**src/rtl/imm_decode_stage.sv**
```systemverilog
// Registered immediate extractor with a 2-entry elastic output buffer.
// Decodes format and sign-extends the immediate; carries a sideband tag.
module imm_decode_stage #(
    parameter int XLEN         = 32,
    parameter int TAG_W        = 32,
    parameter bit ENABLE_ZICSR = 1'b1
) (
    input  logic             clk_i,
    input  logic             rst_ni,
    input  logic             flush_i,
    input  logic             in_valid_i,
    output logic             in_ready_o,
    input  logic [31:0]      instruction_word_i,
    input  logic [TAG_W-1:0] in_tag_i,
    output logic             out_valid_o,
    input  logic             out_ready_i,
    output logic [XLEN-1:0]  ext_immediate_o,
    output logic [2:0]       imm_format_o,
    output logic             has_imm_o,
    output logic [TAG_W-1:0] out_tag_o
);

    typedef enum logic [2:0] {
        FMT_NONE = 3'd0,
        FMT_I    = 3'd1,
        FMT_S    = 3'd2,
        FMT_B    = 3'd3,
        FMT_U    = 3'd4,
        FMT_J    = 3'd5,
        FMT_Z    = 3'd6,
        FMT_RSVD = 3'd7
    } fmt_e;

    typedef struct packed {
        logic [XLEN-1:0]  imm;
        fmt_e             fmt;
        logic [TAG_W-1:0] tag;
    } entry_t;

    logic [31:0] inst;
    logic [6:0]  opcode;
    logic [31:0] imm32;
    fmt_e        dec_fmt;
    entry_t      dec;

    assign inst   = instruction_word_i;
    assign opcode = inst[6:0];

    always_comb begin
        dec_fmt = FMT_NONE;
        imm32   = '0;
        unique case (opcode)
            7'b0010011,
            7'b0000011,
            7'b1100111: begin
                dec_fmt = FMT_I;
                imm32   = {{20{inst[31]}}, inst[31:20]};
            end
            7'b0100011: begin
                dec_fmt = FMT_S;
                imm32   = {{20{inst[31]}}, inst[31:25], inst[11:7]};
            end
            7'b1100011: begin
                dec_fmt = FMT_B;
                imm32   = {{19{inst[31]}}, inst[31], inst[7],
                           inst[30:25], inst[11:8], 1'b0};
            end
            7'b0110111,
            7'b0010111: begin
                dec_fmt = FMT_U;
                imm32   = {inst[31:12], 12'b0};
            end
            7'b1101111: begin
                dec_fmt = FMT_J;
                imm32   = {{11{inst[31]}}, inst[31], inst[19:12],
                           inst[20], inst[30:21], 1'b0};
            end
            7'b1110011: begin
                if (ENABLE_ZICSR && inst[14]) begin
                    dec_fmt = FMT_Z;
                    imm32   = {27'b0, inst[19:15]};
                end
            end
            default: begin
                dec_fmt = FMT_NONE;
                imm32   = '0;
            end
        endcase
    end

    // Z keeps bit 31 clear, so one sign-extension path serves all formats.
    always_comb begin
        dec.imm = XLEN'($signed(imm32));
        dec.fmt = dec_fmt;
        dec.tag = in_tag_i;
    end

    logic [1:0] count, count_n;
    entry_t     head, head_n;
    entry_t     tail, tail_n;
    logic       rdy_q;
    logic       push, pop;

    assign push = in_valid_i && rdy_q && !flush_i;
    assign pop  = (count != 2'd0) && out_ready_i;

    always_comb begin
        count_n = count;
        head_n  = head;
        tail_n  = tail;
        if (flush_i) begin
            count_n = 2'd0;
            head_n  = '0;
            tail_n  = '0;
        end else begin
            unique case (count)
                2'd0: begin
                    if (push) begin
                        head_n  = dec;
                        count_n = 2'd1;
                    end
                end
                2'd1: begin
                    if (push && pop) begin
                        head_n = dec;
                    end else if (push) begin
                        tail_n  = dec;
                        count_n = 2'd2;
                    end else if (pop) begin
                        head_n  = '0;
                        count_n = 2'd0;
                    end
                end
                2'd2: begin
                    // in_ready is low at count 2, so only a pop can occur
                    if (pop) begin
                        head_n  = tail;
                        tail_n  = '0;
                        count_n = 2'd1;
                    end
                end
                default: begin
                    count_n = 2'd0;
                    head_n  = '0;
                    tail_n  = '0;
                end
            endcase
        end
    end

    always_ff @(posedge clk_i) begin
        if (!rst_ni) begin
            count <= 2'd0;
            head  <= '0;
            tail  <= '0;
            rdy_q <= 1'b0;
        end else begin
            count <= count_n;
            head  <= head_n;
            tail  <= tail_n;
            rdy_q <= (count_n < 2'd2) && !flush_i;
        end
    end

    assign in_ready_o      = rdy_q;
    assign out_valid_o     = (count != 2'd0);
    assign ext_immediate_o = head.imm;
    assign imm_format_o    = head.fmt;
    assign has_imm_o       = (head.fmt != FMT_NONE);
    assign out_tag_o       = head.tag;

endmodule
```
**config.mk**
```make
export PLATFORM = ihp-sg13g2
export DESIGN_NAME = imm_decode_stage
export DESIGN_NICKNAME = d
export VERILOG_FILES = /design/src/rtl/imm_decode_stage.sv
export SDC_FILE = /design/constraint.sdc
export NUM_CORES = 1
export LEC_CHECK = 0
export BUFFER_PORTS_ARGS = -buffer_cell sg13g2_buf_4
export CORE_ASPECT_RATIO = 0.5
export CORE_MARGIN = 22
export CORE_UTILIZATION = 44
export CTS_CLUSTER_SIZE = 8
export DETAILED_ROUTE_END_ITERATION = 8
export PLACE_DENSITY = 0.67
export SYNTH_ARGS = -nofsm -noshare
export SYNTH_HDL_FRONTEND = slang
export SYNTH_SLANG_ARGS = --single-unit
```
**constraint.sdc**
```tcl
create_clock -name clk_i -period 2.8 [get_ports clk_i]
set_input_delay 0.14 -clock clk_i [delete_from_list [all_inputs] [get_ports clk_i]]
set_output_delay 0.14 -clock clk_i [all_outputs]
set_load 0.005 [all_outputs]
```
==> results of run 1 <==
==> final cells by class <==
cell class,count,area (µm²),area share
clock inverter,9,49.0,0.00285
clock buffer,49,1500,0.0876
multi-input combinational,487,4560,0.265
tie,137,994,0.0579
sequential,137,6710,0.391
timing repair buffer,261,3250,0.189
inverter,20,111,0.00644
==> state kept, by name, indices dropped and copies added (netlist names) <==
register         cells
count                2
in_ready_o           1
tail                67
imm_format_o         3
out_tag_o           32
ext_immediate_o     32
==> worst max-delay path by stage <==
stage	start	to	slack [ns]	cells after the start
final	in_ready_o	out_tag_o[6]	1.0	10
after global routing	in_ready_o	out_tag_o[2]	0.83	10
after CTS	in_ready_o	out_tag_o[6]	1.03	10
after detailed placement	flush_i	out_tag_o[6]	0.97	11
after global placement	flush_i	out_tag_o[30]	1.06	9
after floorplan	instruction_word_i[3]	ext_immediate_o[10]	1.67	8
==> cell usage after synthesis <==
master,number,share of area
sg13g2_dfrbpq_1,137,0.55
sg13g2_o21ai_1,124,0.093
sg13g2_a21oi_1,98,0.074
sg13g2_a22oi_1,84,0.075
sg13g2_nor2_1,66,0.040
sg13g2_nand2_1,40,0.024
sg13g2_buf_2,33,0.025
sg13g2_buf_1,30,0.018
sg13g2_inv_1,19,0.0086
sg13g2_and2_1,18,0.014
sg13g2_buf_4,10,0.012
sg13g2_a21o_1,8,0.0084
sg13g2_a221oi_1,8,0.0096
sg13g2_nand4_1,6,0.0054
sg13g2_nand3_1,5,0.0038
sg13g2_or2_1,5,0.0038
sg13g2_nand3b_1,4,0.0042
sg13g2_nor2b_1,4,0.0030
sg13g2_a21oi_2,3,0.0036
sg13g2_or3_1,3,0.0032
sg13g2_or4_1,3,0.0036
sg13g2_buf_8,2,0.0039
sg13g2_nor3_1,2,0.0015
sg13g2_nor4_2,2,0.0036
sg13g2_and3_1,1,0.0011
sg13g2_inv_2,1,0.00060
sg13g2_nand2b_1,1,0.00075
sg13g2_nor3_2,1,0.0014
sg13g2_nor4_1,1,0.00090
sg13g2_tiehi,1,0.00060
==> where the power goes <==
part	switching (mW)	total (mW)	internal, mW
logic	0.127	0.248	0.121
registers	0.00718	2.68	2.68
clock network	0.726	2.43	1.70
total	0.860	5.36	4.50
==> cell families after synthesis <==
family,share of synthesized area
other,0.000600
AOI/OAI and AO/OA,0.263
buffers and inverters,0.0678
and+or+nand+nor,0.113
DFF,0.555
==> worst reg2reg max path, delay by kind of cell, from the launching register on <==
kind	cells	stage delay, ns
buffers and inverters	5	0.87
AOI/OAI and AO/OA	3	0.28
and+or+nand+nor	2	0.34
DFF	1	0.18
==> cells in the final DEF, fill, tap and decap left out, drive strengths merged <==
cell,instances
nand2b,1
nor2,66
nand3b,4
nand4,6
and2,18
inv,29
nor4,3
nand3,5
or2,5
buf,271
nor3,3
a221oi,8
or3,3
dfrbpq,137
nor2b,4
or4,3
and3,1
a21o,8
o21ai,124
a22oi,84
dlygate4sd3,39
a21oi,101
tiehi,137
nand2,40
==> layer usage <==
layer | up-vias | global-route usage | routed length (µm)
Metal5 | - | 0 | 0
Metal4 | 0 | 0.000485 | 433
Metal3 | 88 | 0.130 | 12000
Metal2 | 2856 | 0.208 | 15800
Metal1 | 3313 | - | -
==> impl_metrics.ini, run 1 <==
[outcome]
status = complete, but fails checks
violated_checks = max-fanout violations

[sta]
slew_headroom = 0.829
worst_clock_skew_ns = 0.0101
fanout_violations = 1
setup_ws_final_ns = 0.999
final.period_utilization = 0.643
final_worst_hold_slack_ns = 0.0570
maxSlewViolCount = 0
finalHoldViolCount = 0
totalNegativeSetupSlack_ns = 0
setup_viol_count_final = 0
max_freq_mhz = 555
layout_min_cycle_time_ns = 1.80
tightestPinTransition_ns = 0.430
setup_repair_after_global_routing_missed_its_margin = no

[clock_network]
clockBufferDepth = 3
ctsRootBufferMaster = sg13g2_buf_8
cts_tree = built
postCtsHoldBufs = 39
tritoncts.num_buffers = 49
clk-insertion-delay-late_ns = 0.36
cts_setup_buffers = 0
clkSlewWorstSetupHoldPaths_ns = 0.03
ctsHtreeMaxLevel = 5
quantity_of_gates_resized_following_cts = 0
clock-sinks = 137

[min_path]
type_of_the_most_critical_hold_path = in2reg
hold-path-endpoint = tail[48]
min-delay-start = instruction_word_i[13]
whs_path_depth = 5

[placed_design]
place.port_buffers = 138
placed_cells_incl_taps = 1003
dp_worst_setup_slack_ns = 0.968
dp_hpwl_um = 21800
finalWeightedCongestion = 0.519
detailed_place.area_um2 = 15000

[floorplan]
tap-cell-count = 0
floorplan.initialDensity = 0.455
die_h_um = 161
core_region_area_um2 = 26600
rows = 30
die_w_um = 278
ios = 139
die_area_um2 = 44900

[pwr]
power.density_cell_area_nw_per_um2 = 312
irDropWorstVdd_mv = 8.93
power.leakage_nw = 718
finalPower_mw = 5.36

[grt]
gr-usage-all-layers = 0.0825
grt_remaining_overflow = 0
global_route_wire_length_before_repair_um = 43700
antenna_found_initial = 0
grt_pass1_vias = 6500
grt_start_max_net_pins = 17

[synthesis]
synth-seq-cells = 137
number_of_standard_cells_after_synthesis = 720
post_synth.cell_area_avg_um2 = 16.8
post_synthesis_sequential_area_ratio = 0.555
synthesis.area_um2 = 12100
synth.lib_cells_used.distinct = 30
synth.yosys.warnings = 1

[critical_path]
cp_top_family = buffers and inverters
critical_path_required_ns = 3.04
worst_r2r_path_depth = 10
critical_path_peak_fanout = 8
critical_path_arrival_ns = 2.04
timing.critical_path.slowest_stage_cell = sg13g2_and2_1
crit_path_cell_trace = nand3b_1 > buf_1 > o21ai_1 > and2_1 > buf_1 > buf_1 > buf_2 > buf_1 > o21ai_1 > a21oi_1
regToRegStartpoint = in_ready_o
worst_r2r_endpoint = out_tag_o[6]
max_stage_delay_ns = 0.20
criticalPathCategory = reg2reg
cpMostUsedCell = sg13g2_buf_1
critical_path.n_buffers_inverters = 5
reg2reg_slack_ns = 1.0
end_kind = register
start_kind = register

[cells_and_area]
nFillCells = 1314
diodes_inserted = 0
final_layout_size_suffix_gt1_frac = 0.177
design_area_um2 = 17200
number_of_nets_in_the_layout = 1162
final_util = 0.647
area_growth_pct = 42.0
layoutNonFillerInstCount = 1100

[route]
detail_route.wl_per_cell_um = 25.7
drt_drc_violations_left = 0
number_of_search_and_repair_iterations_in_the_first_detailed_routing_pass = 4
drt_iter0_markers = 328
vias = 6257
detail_route.vias_per_cell = 5.69
finalWirelength_um = 28200
antenna_left = 0

[job]
drv_cap = 0
Note: power is estimated with default switching activity, not from simulation.
==> run 2, diff against run 1 <==
- clock period: 2.8 -> 1.7 ns (I/O delays scaled with it)
==> run 2 against run 1 <==
  * First-iteration DRC count shrank 1.8%
  * Combinational power increased by 73%
  * The run still ends with max-fanout violations unresolved
  * Maximum frequency grew 24%
  * Setup slack lost 0.75 ns
  * Critical path depth down 3
==> impl_metrics.ini, run 2 (synthesized netlist as in run 1, its figures left out) <==
[placed_design]
dp_worst_setup_slack_ns = 0.261
finalWeightedCongestion = 0.517
detailed_place.area_um2 = 15200
place.port_buffers = 138
dp_hpwl_um = 22500

[critical_path]
timing.critical_path.slowest_stage_cell = sg13g2_buf_1
critical_path_arrival_ns = 1.69
cp_top_family = buffers and inverters
start_kind = register
critical_path_peak_fanout = 8
critical_path_required_ns = 1.93
reg2reg_slack_ns = 0.25
critical_path.n_buffers_inverters = 2
criticalPathCategory = reg2reg
crit_path_cell_trace = nand3b_1 > o21ai_1 > and2_1 > buf_1 > buf_1 > o21ai_1 > a21oi_1
end_kind = register
max_stage_delay_ns = 0.23

[sta]
final_worst_hold_slack_ns = 0.0201
setup_ws_final_ns = 0.246
layout_min_cycle_time_ns = 1.45
setup_viol_count_final = 0
fanout_violations = 1
tightestPinTransition_ns = 0.388
setup_repair_after_global_routing_missed_its_margin = no
totalNegativeSetupSlack_ns = 0
worst_clock_skew_ns = 0.00503
maxSlewViolCount = 0
slew_headroom = 0.845
finalHoldViolCount = 0
max_freq_mhz = 688
final.period_utilization = 0.855

[cells_and_area]
total_area_of_multi_input_combinational_cells_um2 = 4560
design_area_um2 = 17500
nFillCells = 1291
final_cell_mix = sg13g2_buf_4, sg13g2_dfrbpq_1, sg13g2_tiehi
number_of_nets_in_the_layout = 1191
layout.cells.most_common = sg13g2_buf_4
final_layout_size_suffix_gt1_frac = 0.179
sequential_cell_area_um2 = 6710
registers.top_by_ff_count = tail
area_growth_pct = 44.8
diodes_inserted = 0
number_of_flip_flops_in_the_largest_register = 67

[min_path]
type_of_the_most_critical_hold_path = in2reg

[route]
antenna_left = 0
drt_drc_violations_left = 0
finalWirelength_um = 28800
drt_iter0_markers = 322
vias = 6351
number_of_search_and_repair_iterations_in_the_first_detailed_routing_pass = 4
detail_route.wl_per_cell_um = 25.5
detail_route.vias_per_cell = 5.63

[outcome]
violated_checks = max-fanout violations
status = complete, but fails checks

[floorplan]
tap-cell-count = 0
rows = 30
core_region_area_um2 = 26600
die_w_um = 278
ios = 139
die_area_um2 = 44900
floorplan.initialDensity = 0.455
die_h_um = 161

[clock_network]
clockBufferDepth = 3
clock-sinks = 137
clk-insertion-delay-late_ns = 0.36
quantity_of_gates_resized_following_cts = 0
ctsRootBufferMaster = sg13g2_buf_8
ctsHtreeMaxLevel = 5
tritoncts.num_buffers = 49
clkSlewWorstSetupHoldPaths_ns = 0.02
cts_tree = built

[pwr]
cell_internal_pwr_mw = 7.42
seq_power_share = 0.500
power.density_cell_area_nw_per_um2 = 505
p_clk_frac = 0.451
switching_power_summed_over_all_nets_mw = 1.41
finalPower_mw = 8.84
fraction_of_power_spent_switching_nets = 0.160
power.leakage_nw = 702
irDropWorstVdd_mv = 15.1
share_comb_of_total_power = 0.049

[grt]
grt_start_max_net_pins = 17
grt_remaining_overflow = 0
antenna_found_initial = 0
gr-usage-all-layers = 0.0854
grt_pass1_vias = 6740
global_route_wire_length_before_repair_um = 45400

[job]
drv_cap = 0
==> run 2: layout make-up <==
class / instances / share of cell area
inverters: 20 / 0.00632
repair buffers: 290 / 0.205
clock inverters: 9 / 0.00280
tie cells: 137 / 0.0568
flip-flops and latches: 137 / 0.383
multi-input cells: 487 / 0.260
clock buffers: 49 / 0.0859
==> run 2: path summary, 6_finish.rpt <==
check                                             from  depth (start not counted)                  end
worst max-delay path                        in_ready_o                          7  ext_immediate_o[20]
worst min-delay path            instruction_word_i[24]                          4             tail[59]
worst max register to register              in_ready_o                          7  ext_immediate_o[20]
worst min register to register                tail[66]                          2             tail[66]
==> run 2: per-layer routing <==
metal | share of wire | global-route usage | wire length (µm)
Metal5 | 0.00021 | 0 | 6
Metal3 | 0.43 | 0.133 | 12300
Metal2 | 0.55 | 0.217 | 15900
Metal4 | 0.024 | 0.00117 | 683
==> run 2: power by group through the flow <==
stage / combinational, mW / sequential (mW) / clock, mW
final: 0.430 / 4.42 / 3.99
after global routing: 0.473 / 4.42 / 4.19
after CTS: 0.425 / 4.42 / 4.03
after detailed placement: 0.353 / 4.45 / 0
after global placement: 0.351 / 4.45 / 0
after floorplan: 0.165 / 4.45 / 0
==> run 2: timing repair <==
action                                 4_1_cts  5_1_grt
setup buffers                                0        0
endpoints found under the hold margin       88        1
hold buffers                                48        1
==> run 2: worst register-to-register path: stages, from the launching register on <==
cell and delay [ns]:
sg13g2_dfrbpq_1 0.18, sg13g2_nand3b_1 0.22, sg13g2_o21ai_1 0.18, sg13g2_and2_1 0.16, sg13g2_buf_1 0.19, sg13g2_buf_1 0.23, sg13g2_o21ai_1 0.10, sg13g2_a21oi_1 0.08
==> run 2: stage by stage <==
stage	utilization	std cells
2_1_floorplan	-	856
3_3_place_gp	0.571	1022
3_5_place_dp	0.571	1022
4_1_cts	0.659	1128
5_1_grt	0.659	1129
6_report	0.659	1129
==> run 3, diff against run 2 <==
- CAP_MARGIN: default -> 40
- CTS_BUF_LIST: default -> sg13g2_buf_4
==> run 3 against run 2 <==
  * The run still ends with max-fanout violations unresolved
  * Die area stayed put
  * Wire length is 0.16% higher
  * Sequential share of layout area is 1.7 points higher
  * Register-to-register slack hardly changed
==> impl_metrics.ini, run 3 (synthesized netlist as in run 1, its figures left out) <==
[critical_path]
crit_path_start = in_ready_o
critical_path_arrival_ns = 1.71
critical_path_peak_fanout = 8
start_kind = register
criticalPathCategory = reg2reg
timing.critical_path.slowest_stage_cell = sg13g2_nand2_1
end_kind = register
crit_path_cell_trace = nand3b_1 > o21ai_1 > nand2_1 > buf_1 > a221oi_1 > a21o_1
regToRegStartpoint = in_ready_o
max_stage_delay_ns = 0.31
worst_r2r_path_depth = 6
critical_path_required_ns = 1.96

[cells_and_area]
number_of_flip_flops_in_the_largest_register = 67
sequential_cell_area_um2 = 6710
total_area_of_multi_input_combinational_cells_um2 = 4560
layoutNonFillerInstCount = 1132
area_growth_pct = 38.6
number_of_nets_in_the_layout = 1194
final_layout_size_suffix_gt1_frac = 0.178
layout.cells.most_common = sg13g2_buf_4
nFillCells = 1346
final_cell_mix = sg13g2_buf_4, sg13g2_dfrbpq_1, sg13g2_tiehi
diodes_inserted = 0
registers.top_by_ff_count = tail

[job]
drv_cap = 0

[pwr]
irDropWorstVdd_mv = 6.41
power.density_cell_area_nw_per_um2 = 405
power.leakage_nw = 721

[placed_design]
dp_hpwl_um = 22500
placed_cells_incl_taps = 1022
finalWeightedCongestion = 0.517
place.port_buffers = 138

[clock_network]
clock-sinks = 137
cts_setup_buffers = 0
ctsHtreeMaxLevel = 5
ctsRootBufferMaster = sg13g2_buf_4
clockBufferDepth = 3
cts_tree = built
tritoncts.num_buffers = 49
quantity_of_gates_resized_following_cts = 0
clk-insertion-delay-late_ns = 0.38
clkSlewWorstSetupHoldPaths_ns = 0.04

[floorplan]
die_w_um = 278
rows = 30
die_area_um2 = 44900
core_region_area_um2 = 26600
floorplan.initialDensity = 0.455
ios = 139
die_h_um = 161
tap-cell-count = 0

[sta]
finalHoldViolCount = 0
worst_clock_skew_ns = 0.0128
final_worst_hold_slack_ns = 0.0287
tightestPinTransition_ns = 0.400
final.period_utilization = 0.858
setup_viol_count_final = 0
setup_repair_after_global_routing_missed_its_margin = no
totalNegativeSetupSlack_ns = 0
maxSlewViolCount = 0
layout_min_cycle_time_ns = 1.46
max_freq_mhz = 685
fanout_violations = 1
slew_headroom = 0.840

[min_path]
min-delay-start = instruction_word_i[7]
whs_path_depth = 3
type_of_the_most_critical_hold_path = in2reg

[route]
detail_route.wl_per_cell_um = 25.5
vias = 6401
drt_iter0_markers = 357
antenna_left = 0
finalWirelength_um = 28900
detail_route.vias_per_cell = 5.65
drt_drc_violations_left = 0
number_of_search_and_repair_iterations_in_the_first_detailed_routing_pass = 5

[outcome]
violated_checks = max-fanout violations
status = complete, but fails checks

[grt]
grt_remaining_overflow = 0
grt.metal3_usage = 0.131
grt_start_max_net_pins = 17
globalRoute.busiestLayer = Metal2
grt_use_metal4 = 0.000777
grt_pass1_vias = 6751
grt_use_metal2 = 0.219
global_route_wire_length_before_repair_um = 45400
gr-usage-all-layers = 0.0853
antenna_found_initial = 0
run 3: cell types whose count changed in the layout (fill, tap and decap cells not counted):
cell	delta
sg13g2_buf_8	-33
sg13g2_buf_4	+49
sg13g2_buf_16	-16
sg13g2_dlygate4sd3_1	+3
run 3: cell type report:
type	instances	share of cell area
clock buffers	49	0.0424
clock inverters	9	0.00292
inverters	20	0.00660
multi-input cells	487	0.272
flip-flops and latches	137	0.400
tie cells	137	0.0593
repair buffers	293	0.217
run 3: what timing repair did:
action	CTS	global route
endpoints found under the hold margin	106	0
endpoints found under the setup margin	0	0
hold buffers	52	0
run 3: final timing paths:
path | endpoint | slack [ns]
worst max-delay path | ext_immediate_o[1] | 0.24
worst min-delay path | ext_immediate_o[11] | 0.03
worst max register to register | ext_immediate_o[1] | 0.24
worst min register to register | tail[66] | 0.29
run 3: routing by layer:
metal   wire length, µm  part of all wire
Metal3            12300              0.43
Metal5               17           0.00059
Metal2            15900              0.55
Metal4              611             0.021
run 3: stage by stage:
stage                util  instance area, µm²  setup slack (ns)  power [mW]
floorplan               -               13100             0.610        4.62
global placement    0.571               15200             0.285        4.80
detailed placement  0.571               15200             0.261        4.81
CTS                 0.631               16800             0.233        6.81
global route        0.631               16800             0.129        7.02
finish              0.631               16800             0.241        6.80
run 3: critical path, delay by kind of cell (launching register included):
kind / cells / cell delay, ns
simple gates: 2 / 0.52
buf+inv: 1 / 0.20
compound gates: 3 / 0.42
flops: 1 / 0.19
run 3: power by group:
part / internal, mW / switching (mW) / total [mW]
sequential: 4.39 / 0.0117 / 4.40
clock: 1.07 / 0.892 / 1.96
combinational: 0.220 / 0.215 / 0.435
total: 5.68 / 1.12 / 6.80
